`src/rtl/spi_frame_receiver.sv`:
```
// -----------------------------------------------------------------------------
// spi_frame_receiver
//
// SPI-side ingress stage of the video path. It runs entirely in the SPI clock
// domain (write_clk). While cs_n is low it deserialises MOSI, MSB first, and
// waits for a sync byte. After a match it packs the following
// FRAME_W*FRAME_H pixel bits into DWIDTH-bit words and writes them into the
// frame FIFO. It also reports frame boundaries, a frame counter and two
// sticky error flags.
//
// Ports
//   write_clk      in   1       SPI clock; cs_n / mosi sampled on posedge
//   reset          in   1       synchronous, active-high
//   cs_n           in   1       chip select, active-low
//   mosi           in   1       serial data, MSB first
//   fifo_full      in   1       FIFO full flag
//   fifo_din       out  DWIDTH  word to FIFO (holds value between strobes)
//   fifo_write_en  out  1       one-cycle write strobe
//   frame_start    out  1       one-cycle pulse after the sync byte matched
//   frame_done     out  1       one-cycle pulse with the frame's last strobe
//   frame_count    out  8       completed frames, wraps 255 -> 0
//   frame_err      out  1       sticky: bad sync byte or frame cut by cs_n
//   overflow       out  1       sticky: word dropped because fifo_full
// -----------------------------------------------------------------------------
module spi_frame_receiver #(
  parameter int         DWIDTH    = 1,
  parameter int         FRAME_W   = 160,
  parameter int         FRAME_H   = 120,
  parameter logic [7:0] SYNC_BYTE = 8'hA5
) (
  input  logic              write_clk,
  input  logic              reset,
  input  logic              cs_n,
  input  logic              mosi,
  input  logic              fifo_full,
  output logic [DWIDTH-1:0] fifo_din,
  output logic              fifo_write_en,
  output logic              frame_start,
  output logic              frame_done,
  output logic [7:0]        frame_count,
  output logic              frame_err,
  output logic              overflow
);

  localparam int WORDS = (FRAME_W * FRAME_H) / DWIDTH;
  localparam int WCW   = (WORDS > 1) ? $clog2(WORDS) : 1;
  // One bit counter serves both the 8-bit header and the DWIDTH-bit words.
  localparam int BCW   = (DWIDTH > 8) ? $clog2(DWIDTH) + 1 : 4;

  typedef enum logic [1:0] {
    IDLE,
    HUNT,
    PAYLOAD,
    ERR_WAIT
  } state_t;

  state_t            state;
  logic [BCW-1:0]    bit_cnt;
  logic [WCW-1:0]    word_cnt;
  logic [7:0]        hdr_shift;
  logic [DWIDTH-1:0] word_shift;

  // Values after shifting in the current mosi bit. They are used on the edge
  // that captures the final bit, so the comparison and the emitted word
  // already include that bit.
  logic [7:0]        hdr_next;
  logic [DWIDTH-1:0] word_next;
  logic              hdr_last_bit;
  logic              word_last_bit;
  logic              last_word;

  always_comb begin
    // NOTE: every signal gets a value on every path through always_comb, so
    // no latches are inferred.
    hdr_next      = {hdr_shift[6:0], mosi};
    // The cast keeps the low DWIDTH bits, which also covers DWIDTH == 1.
    word_next     = DWIDTH'({word_shift, mosi});
    hdr_last_bit  = (bit_cnt == BCW'(7));
    word_last_bit = (bit_cnt == BCW'(DWIDTH - 1));
    last_word     = (word_cnt == WCW'(WORDS - 1));
  end

  // NOTE: all state lives in this one clocked block and uses non-blocking
  // assignments only. Each register then updates from its pre-edge value,
  // whatever order the statements are written in.
  always_ff @(posedge write_clk) begin
    if (reset) begin
      state         <= IDLE;
      bit_cnt       <= '0;
      word_cnt      <= '0;
      hdr_shift     <= '0;
      word_shift    <= '0;
      fifo_din      <= '0;
      fifo_write_en <= 1'b0;
      frame_start   <= 1'b0;
      frame_done    <= 1'b0;
      frame_count   <= '0;
      frame_err     <= 1'b0;
      overflow      <= 1'b0;
    end else begin
      // Pulse outputs default low and are raised only for the cycle after
      // the edge that causes them.
      fifo_write_en <= 1'b0;
      frame_start   <= 1'b0;
      frame_done    <= 1'b0;

      if (cs_n) begin
        // Deselect drops any partial header or word. Losing select in the
        // middle of a frame is an error.
        if (state == PAYLOAD) frame_err <= 1'b1;
        state      <= IDLE;
        bit_cnt    <= '0;
        hdr_shift  <= '0;
        word_shift <= '0;
      end else begin
        unique case (state)
          IDLE: begin
            // The first selected edge already carries header bit 7.
            hdr_shift <= {7'b0, mosi};
            bit_cnt   <= BCW'(1);
            state     <= HUNT;
          end

          HUNT: begin
            hdr_shift <= hdr_next;
            if (hdr_last_bit) begin
              bit_cnt <= '0;
              if (hdr_next == SYNC_BYTE) begin
                state       <= PAYLOAD;
                frame_start <= 1'b1;
                word_cnt    <= '0;
              end else begin
                // Resync is allowed only after the next cs_n deassertion.
                state     <= ERR_WAIT;
                frame_err <= 1'b1;
              end
            end else begin
              bit_cnt <= bit_cnt + BCW'(1);
            end
          end

          PAYLOAD: begin
            if (word_last_bit) begin
              bit_cnt    <= '0;
              word_shift <= '0;
              if (!fifo_full) begin
                fifo_din      <= word_next;
                fifo_write_en <= 1'b1;
              end else begin
                overflow <= 1'b1;
              end
              // The frame position advances even when a word is dropped, so
              // the frame boundary stays aligned with the host.
              if (last_word) begin
                frame_done  <= 1'b1;
                frame_count <= frame_count + 8'd1;
                word_cnt    <= '0;
                hdr_shift   <= '0;
                state       <= HUNT;
              end else begin
                word_cnt <= word_cnt + WCW'(1);
              end
            end else begin
              word_shift <= word_next;
              bit_cnt    <= bit_cnt + BCW'(1);
            end
          end

          ERR_WAIT: begin
            // mosi is ignored until cs_n goes high.
          end

          default: state <= IDLE;
        endcase
      end
    end
  end

endmodule

```
`config.mk`:
```
export PLATFORM = ihp-sg13g2
export DESIGN_NAME = spi_frame_receiver
export DESIGN_NICKNAME = d
export VERILOG_FILES = /design/src/rtl/spi_frame_receiver.sv
export SDC_FILE = /design/constraint.sdc
export NUM_CORES = 1
export LEC_CHECK = 0
export BUFFER_PORTS_ARGS = -buffer_cell sg13g2_buf_2
export CAP_MARGIN = 20
export CORE_MARGIN = 17
export CORE_UTILIZATION = 59
export CTS_CLUSTER_SIZE = 6
export DETAILED_ROUTE_END_ITERATION = 10
export PLACE_DENSITY = 0.86
export SYNTH_ARGS = -nofsm -noshare
export SYNTH_HDL_FRONTEND = slang
export SYNTH_SLANG_ARGS = --single-unit
```
`constraint.sdc`:
```
create_clock -name write_clk -period 1.35 [get_ports write_clk]
set_input_delay 0.27 -clock write_clk [delete_from_list [all_inputs] [get_ports write_clk]]
set_output_delay 0.27 -clock write_clk [all_outputs]
set_load 0.02 [all_outputs]
```
==> key figures, run 1 <==
Critical path
  – CP max stage delay: around 0.24 ns
  – WS Path Type: reg -> reg
  – Critical Path Start Type: flip-flop
  – Worst EP required: 1.45 ns
  – Max FO, Critical Path: 6
  – Setup crit end kind: flip-flop
  – Critical-path cell list: nand3_1 > nor4_2 > buf_1 > nand3_1 > buf_4 > buf_1 > xor2_1 > nor2_1
  – CP max-delay cell: nor4_2
  – Data arrival time of the worst path: between 1 and 1.5 ns

Layout
  – P&R area growth vs syn: 21.1%
  – Fin area: 5020 µm²
  – # diodes: 0
  – Nets: between 300 and 400
  – Layout cell share with drive strength beyond 1: 0.114
  – Post-layout util: 0.758

Clocking
  – CTS tree: done
  – CTS Root Cell: buf_4
  – Hold buffer count at cts: 0
  – Clock buffer depth: 2
  – CTS buffer count: 9
  – CTS clk-pin slew, worst paths: approximately 0.040 ns
  – CTS H-tree lvls: 3
  – Worst-Skew Late Latency: 0.22 ns
  – CTS Sinks: 42

Die
  – Well Taps: 0
  – Die X: approximately 120 µm
  – Core area: around 6600 µm²
  – Initial core utilization: 0.626
  – Die area: roughly 14,000 µm²
  – Row count: 21
  – Ports: 19
  – Die height: 118 µm

STA
  – Worst slew pin tran: approximately 0.28 ns
  – Hold Fails Final Rpt: 0
  – Final setup violation count: 0
  – F_max: 0.772 GHz
  – Rel. slew slack: 0.888
  – Setup repair after global routing missed its margin: yes
  – Max-fanout violation count: 0
  – Crit share post-route: 0.959
  – Slew Limit Fails: 0
  – Clock Skew: 0.00388 ns
  – Fin crit period: 1.30 ns
  – Hold slack: 0.234 ns

Global routing
  – Global-route wire length before repair: ~12,000 µm
  – GRT overflow: 0
  – Tot GR Track Use: 0.0735
  – Largest net degree at the start of global routing: 9
  – Initial antenna violation count: 0
  – Vias in the first global route: roughly 2,100

Placed design
  – Post-DP Area: ~4800 µm²
  – Buffers on Ports: 18
  – Global placer's final weighted congestion: 0.443
  – Dpl hpwl: roughly 5400 µm

Routing
  – Wire per inst: 19.5 µm
  – Post-route ant nets: 0
  – Drt drc: 0
  – Initial DRT Pass Iterations: 4
  – Starting DRT DRC Count: approximately 130
  – Vias per cell: around 5.8
  – Drt total wl: between 7000 and 8000 µm
  – Via count: roughly 2,200

Yosys
  – Main flop type after synthesis: dfrbpq_1
  – Count leader, synth: dfrbpq_1
  – Syn avg cell area: between 15 and 20 µm²
  – Leading area contributor after synthesis: dfrbpq_1
  – Synth top area share: 0.496
  – Post-synth cell types: 32
  – Mapped cell area: around 4100 µm²
  – Syn Inst Count: 264
  – Synth top area cells: dfrbpq_1 50%, a21oi_1 5.2%, o21ai_1 5.0%
  – Ys Warns: 1
  – Number of synthesized register bits: 42
  – Most frequent cells after synthesis: 42 x dfrbpq_1, 24 x a21oi_1, 23 x nor2_1, 23 x o21ai_1, 22 x nand2_1
  – Sequential element share of the synthesized area: 0.496

Run
  – Max_cap viols: 0

Outcome
  – Status: finished clean

Power and ir drop
  – Total power: 0.00229 W
  – VDD IR max: 6460 µV
  – Power per cell area: around 460 nW/µm²
  – Leak pwr: between 100 and 150 nW

Worst hold path
  – Min-Delay Path Class: in -> reg
[routing by layer]
layer	wire, µm	track usage	share of wire	up-vias
Metal4	318	0	0.044	0
Metal1	-	-	-	1121
Metal2	3660	0.186	0.51	972
Metal3	3240	0.117	0.45	68
Metal5	0	0	0	-
[critical path: cells and delay by family (launching register included)]
family | cells | cell delay, ns
simple gates | 4 | 0.55
xor+xnor | 1 | 0.10
flops | 1 | 0.20
buf+inv | 3 | 0.32
[registers in the layout, indices dropped and copies added (netlist names)]
signal	count
fifo_din	1
frame_start	1
state	2
frame_done	1
fifo_write_en	1
hdr_shift	7
frame_err	1
frame_count	8
overflow	1
word_cnt	15
bit_cnt	4
[report_power, final]
group	switching, W	internal, W	total (W)
Clock	0.000276	0.000258	0.000535
Sequential	0.00000301	0.00168	0.00169
Combinational	0.0000467	0.0000188	0.0000656
Total	0.000326	0.00196	0.00229
[per-stage QoR]
step,TNS (ns),setup slack (ns),cells
finish,0,0.0549,370
global route,-0.157,-0.0498,370
CTS,0,0.0136,359
detailed placement,-0.0626,-0.0149,344
global placement,0,0.0167,344
floorplan,0,0.0969,305
[final cells by class]
type | instances | area, µm²
Sequential cell | 42 | 2060
Multi-Input combinational cell | 191 | 1880
Fill cell | 304 | 1610
Timing Repair Buffer | 60 | 497
Tie cell | 42 | 305
Clock buffer | 9 | 131
Inverter | 20 | 109
Clock inverter | 6 | 32.7
[cell families after synthesis]
group | count (synthesis) | share of synthesized area
AND/OR/NAND/NOR | 120 | 0.272
AO/OA/AOI/OAI | 65 | 0.160
flip-flops | 42 | 0.496
buffers and inverters | 30 | 0.0486
XOR/XNOR | 5 | 0.0175
multiplexers | 1 | 0.00437
other | 1 | 0.00175
[final timing paths]
kind / startpoint / endpoint / slack [ns] / cells past startpoint
worst max-delay path: word_cnt[4] / frame_count[0] / 0.05 / 8
worst min-delay path: fifo_full / overflow / 0.23 / 3
worst max register to register: word_cnt[4] / frame_count[0] / 0.05 / 8
worst min register to register: overflow / overflow / 0.29 / 2
[timing repair]
action,4_1_cts,5_1_grt
setup buffers,0,11
endpoints found under the setup margin,0,13
resized for setup,0,7
[cells in the final DEF (no fill, tap or decap), types with 3 or more instances in the layout]
cell / n
buf_2: 21
nor2_1: 23
or3_1: 6
a21o_1: 9
nand3_1: 20
o21ai_1: 23
inv_1: 26
nand3b_1: 3
nand2_1: 22
xnor2_1: 3
and3_1: 3
and2_1: 10
nand2b_1: 3
nand4_1: 8
dfrbpq_2: 4
tiehi: 42
buf_4: 10
or2_1: 3
nor2b_1: 7
a221oi_1: 7
a21oi_1: 24
buf_1: 37
dfrbpq_1: 38
(Power assumes the default switching activity.)
==> run 2, diff against run 1 <==
--- a/config.mk
+++ b/config.mk
@@ -11,7 +11,7 @@
 export CORE_UTILIZATION = 59
 export CTS_CLUSTER_SIZE = 6
 export DETAILED_ROUTE_END_ITERATION = 10
-export PLACE_DENSITY = 0.86
+export PLACE_DENSITY = 0.87
 export SYNTH_ARGS = -nofsm -noshare
 export SYNTH_HDL_FRONTEND = slang
 export SYNTH_SLANG_ARGS = --single-unit
==> key figures, run 2 (synthesized netlist as in run 1, its figures left out) <==
Critical path
  – Worst EP required: 1.45 ns
  – Critical Path Start Type: flip-flop
  – Max FO, Critical Path: 8
  – Setup crit end kind: flip-flop
  – Data arrival time of the worst path: roughly 1.4 ns
  – RR Startpoint: state[0]
  – Reg-to-Reg End: word_cnt[2]
  – R2R Setup Slk: 0.08 ns
  – WS Path Type: reg -> reg
  – Reg2reg path depth: 7

Clocking
  – CTS H-tree lvls: 3
  – CTS Root Cell: buf_4
  – Worst-Skew Late Latency: ~0.23 ns
  – CTS buffer count: 9
  – CTS Sinks: between 40 and 50
  – CTS clk-pin slew, worst paths: approximately 0.05 ns
  – Hold buffer count at cts: 0
  – CTS tree: done
  – Clock buffer depth: 2

STA
  – Final Worst Setup Slack: slightly above 0.08 ns
  – Hold Fails Final Rpt: 0
  – Fin crit period: 1.27 ns
  – Worst slew pin tran: approximately 0.30 ns
  – Final setup violation count: 0
  – F_max: approximately 0.79 GHz
  – Slew Limit Fails: 0
  – Max-fanout violation count: 0
  – Clock Skew: around 0.0087 ns
  – Crit share post-route: 0.940
  – Setup tns final: 0 ns
  – Setup repair after global routing missed its margin: no
  – Rel. slew slack: 0.882

Routing
  – Drt drc: 0
  – Post-route ant nets: 0
  – Initial DRT Pass Iterations: 4
  – Via count: 2,098
  – DR WL Metal3: 3000 µm
  – Drt total wl: just under 7000 µm
  – Vias per cell: about 5.7
  – Wire per inst: around 19 µm
  – DR WL Metal4: 427 µm
  – Metal2 wire length: roughly 3500 µm
  – Starting DRT DRC Count: 156

Layout
  – Commonest cells after routing, fill and taps aside: 42 x dfrbpq_1, 42 x tiehi, 33 x buf_1
  – P&R area growth vs syn: 21.3%
  – Largest registers: word_cnt (15), frame_count (8), hdr_shift (7)
  – # diodes: 0
  – Layout cell share with drive strength beyond 1: 0.116
  – Fillers: between 200 and 300
  – Nets: between 300 and 400
  – Number of flip-flops in the largest register: 15
  – Register with the most flip-flops: word_cnt

Die
  – Core area: around 6600 µm²
  – Die X: approximately 120 µm
  – Initial core utilization: 0.626
  – Ports: 19
  – Die area: approximately 14,000 µm²
  – Die height: 118 µm
  – Well Taps: 0
  – Row count: 21

Outcome
  – Status: finished clean

Power and ir drop
  – Clock share of power: 0.234
  – Power per cell area: ~450 nW/µm²
  – Register share of total power: 0.737
  – Leak pwr: ~120 nW
  – Comb pwr share: 0.029
  – Cell-internal power: roughly 0.0020 W
  – NetSw: around 0.00033 W
  – Sw frac: 0.143
  – Total power: between 0.002 and 0.0025 W
  – VDD IR max: 4980 µV

Placed design
  – Buffers on Ports: 18
  – Global placer's final weighted congestion: approximately 0.47
  – Worst Setup Slack post-DPL: -0.0766 ns
  – Dpl hpwl: approximately 5300 µm

Worst hold path
  – Min-Delay Path Class: in -> reg
  – WHS Path Cells: 3
  – Hold Startpoint: fifo_full
  – Hold Path Sink: overflow

Global routing
  – Tot GR Track Use: 0.0723
  – Largest net degree at the start of global routing: 9
  – GRT overflow: 0
  – Global-route wire length before repair: about 11,000 µm
  – Vias in the first global route: 2,037
  – Initial antenna violation count: 0

Run
  – Max_cap viols: 0
## run 2: cell count changes in the layout (fill, tap and decap cells not counted), moves of 2 or more
| cell | delta |
|---|---|
| buf_1 | -4 |
| buf_2 | +3 |
| dfrbpq_1 | +4 |
| dfrbpq_2 | -4 |
| nor2b_1 | -2 |
| nor2b_2 | +2 |
## run 2: power groups by stage
stage	logic, W	registers [W]	clock network [W]
3_5_place_dp	0.0000616	0.00171	0
2_1_floorplan	0.0000382	0.00171	0
4_1_cts	0.0000617	0.00169	0.000554
5_1_grt	0.0000760	0.00168	0.000602
3_3_place_gp	0.0000607	0.00171	0
6_report	0.0000671	0.00169	0.000535
## run 2: critical path, cell delays in order, from the launching register on
cell,delay [ns]
dfrbpq_1,0.23
nor2b_2,0.18
buf_2,0.12
nand3b_1,0.10
nand2b_1,0.12
o21ai_1,0.22
buf_8,0.15
a21oi_1,0.04
## run 2: what timing repair did
action,in CTS,in global routing
setup buffers,1,9
gates resized for setup,0,8
endpoints found under the setup margin,2,16
cloned,0,0
pin swaps,1,5
## run 2: worst max path at each step
stage                            start            to  slack (ns)  depth (start not counted)
after floorplan                   mosi  word_cnt[11]         0.1                          6
after global placement            mosi   word_cnt[3]       0.004                          7
after detailed placement          mosi   word_cnt[2]       -0.08                          7
after CTS                 hdr_shift[4]   word_cnt[2]       0.006                          6
after global routing      hdr_shift[1]   word_cnt[1]       0.004                          6
final                         state[0]   word_cnt[2]        0.08                          7
## run 2: per-layer routing
layer | vias to the layer above | part of all wire | GRT usage
Metal2 | 899 | 0.50 | 0.188
Metal3 | 78 | 0.43 | 0.111
Metal5 | - | 0 | 0
Metal4 | 0 | 0.062 | 0
Metal1 | 1121 | - | -
## run 2: through the flow
step	area (µm²)	std cells	utilization	hold WS [ns]
final	5030	370	0.759	0.232
after global routing	5030	370	0.759	0.208
after CTS	4940	361	0.746	0.217
after detailed placement	4770	345	0.719	0.276
after global placement	4770	345	0.719	0.270
after floorplan	4450	305	-	0.270
## run 2: layout make-up
class                           instances  area, µm²  area share
Tie cell                               42        305      0.0606
Inverter                               20        109      0.0216
Timing Repair Buffer                   60        510       0.101
Clock inverter                          6       32.7     0.00649
Clock buffer                            9        131      0.0260
Sequential cell                        42       2060       0.409
Multi-Input combinational cell        191       1890       0.375
==> run 3, diff against run 2 <==
--- a/config.mk
+++ b/config.mk
@@ -12,6 +12,7 @@
 export CTS_CLUSTER_SIZE = 6
 export DETAILED_ROUTE_END_ITERATION = 10
 export PLACE_DENSITY = 0.87
+export RECOVER_POWER = 100
 export SYNTH_ARGS = -nofsm -noshare
 export SYNTH_HDL_FRONTEND = slang
 export SYNTH_SLANG_ARGS = --single-unit
==> key figures, run 3 (synthesized netlist as in run 1, its figures left out) <==
STA
  – Final setup violation count: 0
  – Rel. slew slack: 0.881
  – Setup tns final: 0 ns
  – Max-fanout violation count: 0
  – Fin crit period: between 1 and 1.5 ns
  – Worst slew pin tran: between 0.2 and 0.3 ns
  – Crit share post-route: 0.939
  – F_max: 0.789 GHz
  – Slew Limit Fails: 0
  – Clock Skew: just over 0.009 ns
  – Setup repair after global routing missed its margin: no
  – Hold Fails Final Rpt: 0
  – Hold slack: around 0.23 ns

Layout
  – Largest registers: word_cnt (15), frame_count (8), hdr_shift (7)
  – Commonest cells after routing, fill and taps aside: 48 x buf_1, 42 x dfrbpq_1, 42 x tiehi
  – Register with the most flip-flops: word_cnt
  – Nets: 371
  – Fin area: approximately 5000 µm²
  – Number of flip-flops in the largest register: 15
  – P&R area growth vs syn: 20.6%
  – Post-layout util: 0.754
  – # diodes: 0
  – Layout cell share with drive strength beyond 1: 0.0757
  – Leading cell type in the layout, fill and taps excluded: buf_1

Run
  – Max_cap viols: 0

Die
  – Row count: 21
  – Ports: 19
  – Well Taps: 0
  – Die height: 118 µm
  – Die X: roughly 120 µm
  – Core area: about 6600 µm²
  – Die area: between 10,000 and 15,000 µm²
  – Initial core utilization: 0.626

Placed design
  – Dpl hpwl: about 5300 µm
  – Global placer's final weighted congestion: ~0.47
  – Post-DP Area: roughly 4800 µm²
  – Buffers on Ports: 18

Global routing
  – Initial antenna violation count: 0
  – Vias in the first global route: approximately 2,000
  – Largest net degree at the start of global routing: 9
  – Global-route wire length before repair: 11,500 µm
  – Tot GR Track Use: 0.0723
  – GRT overflow: 0

Routing
  – Vias per cell: 5.63
  – Metal2 wire length: roughly 3600 µm
  – Post-route ant nets: 0
  – Starting DRT DRC Count: between 150 and 200
  – DR WL Metal4: 336 µm
  – Drt total wl: 6920 µm
  – Drt drc: 0
  – DR WL Metal3: 2990 µm
  – Via count: around 2,100
  – Wire per inst: around 19 µm
  – Initial DRT Pass Iterations: 4

Critical path
  – R2R Setup Slk: around 0.083 ns
  – Critical-path cell list: nor2b_2 > buf_2 > nand3b_1 > nand2b_1 > o21ai_1 > buf_8 > a21oi_1
  – Setup crit end kind: flip-flop
  – Critical path buffer and inverter count: 2
  – Reg-to-Reg End: word_cnt[2]
  – Critical Path Start Type: flip-flop
  – Reg2reg path depth: 7
  – Top cell family by delay on the critical path: simple AND/OR/NAND/NOR gates
  – WS Path Type: reg -> reg
  – Data arrival time of the worst path: ~1.4 ns
  – Worst EP required: around 1.5 ns
  – CP max stage delay: 0.23 ns
  – CP max-delay cell: dfrbpq_1
  – Max FO, Critical Path: 8
  – RR Startpoint: state[0]

Clocking
  – Worst-Skew Late Latency: ~0.23 ns
  – CTS Sinks: 42
  – CTS buffer count: 9
  – CTS clk-pin slew, worst paths: 0.05 ns
  – CTS tree: done
  – Hold buffer count at cts: 0
  – Clock buffer depth: 2
  – CTS H-tree lvls: 3
  – CTS Root Cell: buf_4

Power and ir drop
  – Total power: about 0.0023 W
  – Power per cell area: roughly 460 nW/µm²
  – Leak pwr: approximately 120 nW
  – VDD IR max: 4970 µV

Worst hold path
  – WHS Path Cells: 3
  – Hold Startpoint: fifo_full
  – Hold Path Sink: overflow
  – Min-Delay Path Class: in -> reg

Outcome
  – Status: finished clean
==> run 3: routing by layer <==
metal	GRT usage	vias to the layer above	share of wire
Metal3	0.111	57	0.43
Metal5	0	-	0
Metal4	0	0	0.049
Metal2	0.188	903	0.52
Metal1	-	1122	-
==> run 3: repair_timing <==
action | 4_1_cts | 5_1_grt
setup endpoints to repair | 2 | 16
resized for setup | 0 | 8
setup buffers | 1 | 9
pin swaps | 1 | 5
==> run 3: area by class of cell <==
| type | instances | area (µm²) |
|---|---|---|
| clock inverters | 6 | 32.7 |
| inverters | 20 | 109 |
| tie cells | 42 | 305 |
| flip-flops and latches | 42 | 2060 |
| clock buffers | 9 | 131 |
| multi-input cells | 191 | 1890 |
| repair buffers | 60 | 477 |
| fillers | 298 | 1630 |
==> run 3: stage by stage <==
stage	setup WS (ns)	std cells
after floorplan	0.0969	305
after global placement	0.00447	345
after detailed placement	-0.0766	345
after CTS	0.00586	361
after global routing	0.00431	370
final	0.0826	370
==> run 3: worst max path at each step <==
stage / start / end / cells after the start
5_1_grt: hdr_shift[1] / word_cnt[1] / 6
3_5_place_dp: mosi / word_cnt[2] / 7
6_report: state[0] / word_cnt[2] / 7
4_1_cts: hdr_shift[4] / word_cnt[2] / 6
3_3_place_gp: mosi / word_cnt[3] / 7
2_1_floorplan: mosi / word_cnt[11] / 6
==> run 3: report_power, final <==
part,internal [W],switching [W]
Sequential,0.00168,0.00000313
Combinational,0.0000204,0.0000469
Clock,0.000258,0.000279
==> run 3: worst min-delay path, stage by stage <==
cell     delay, ns
buf_2         0.06
a21oi_1       0.06
nor2_1        0.03
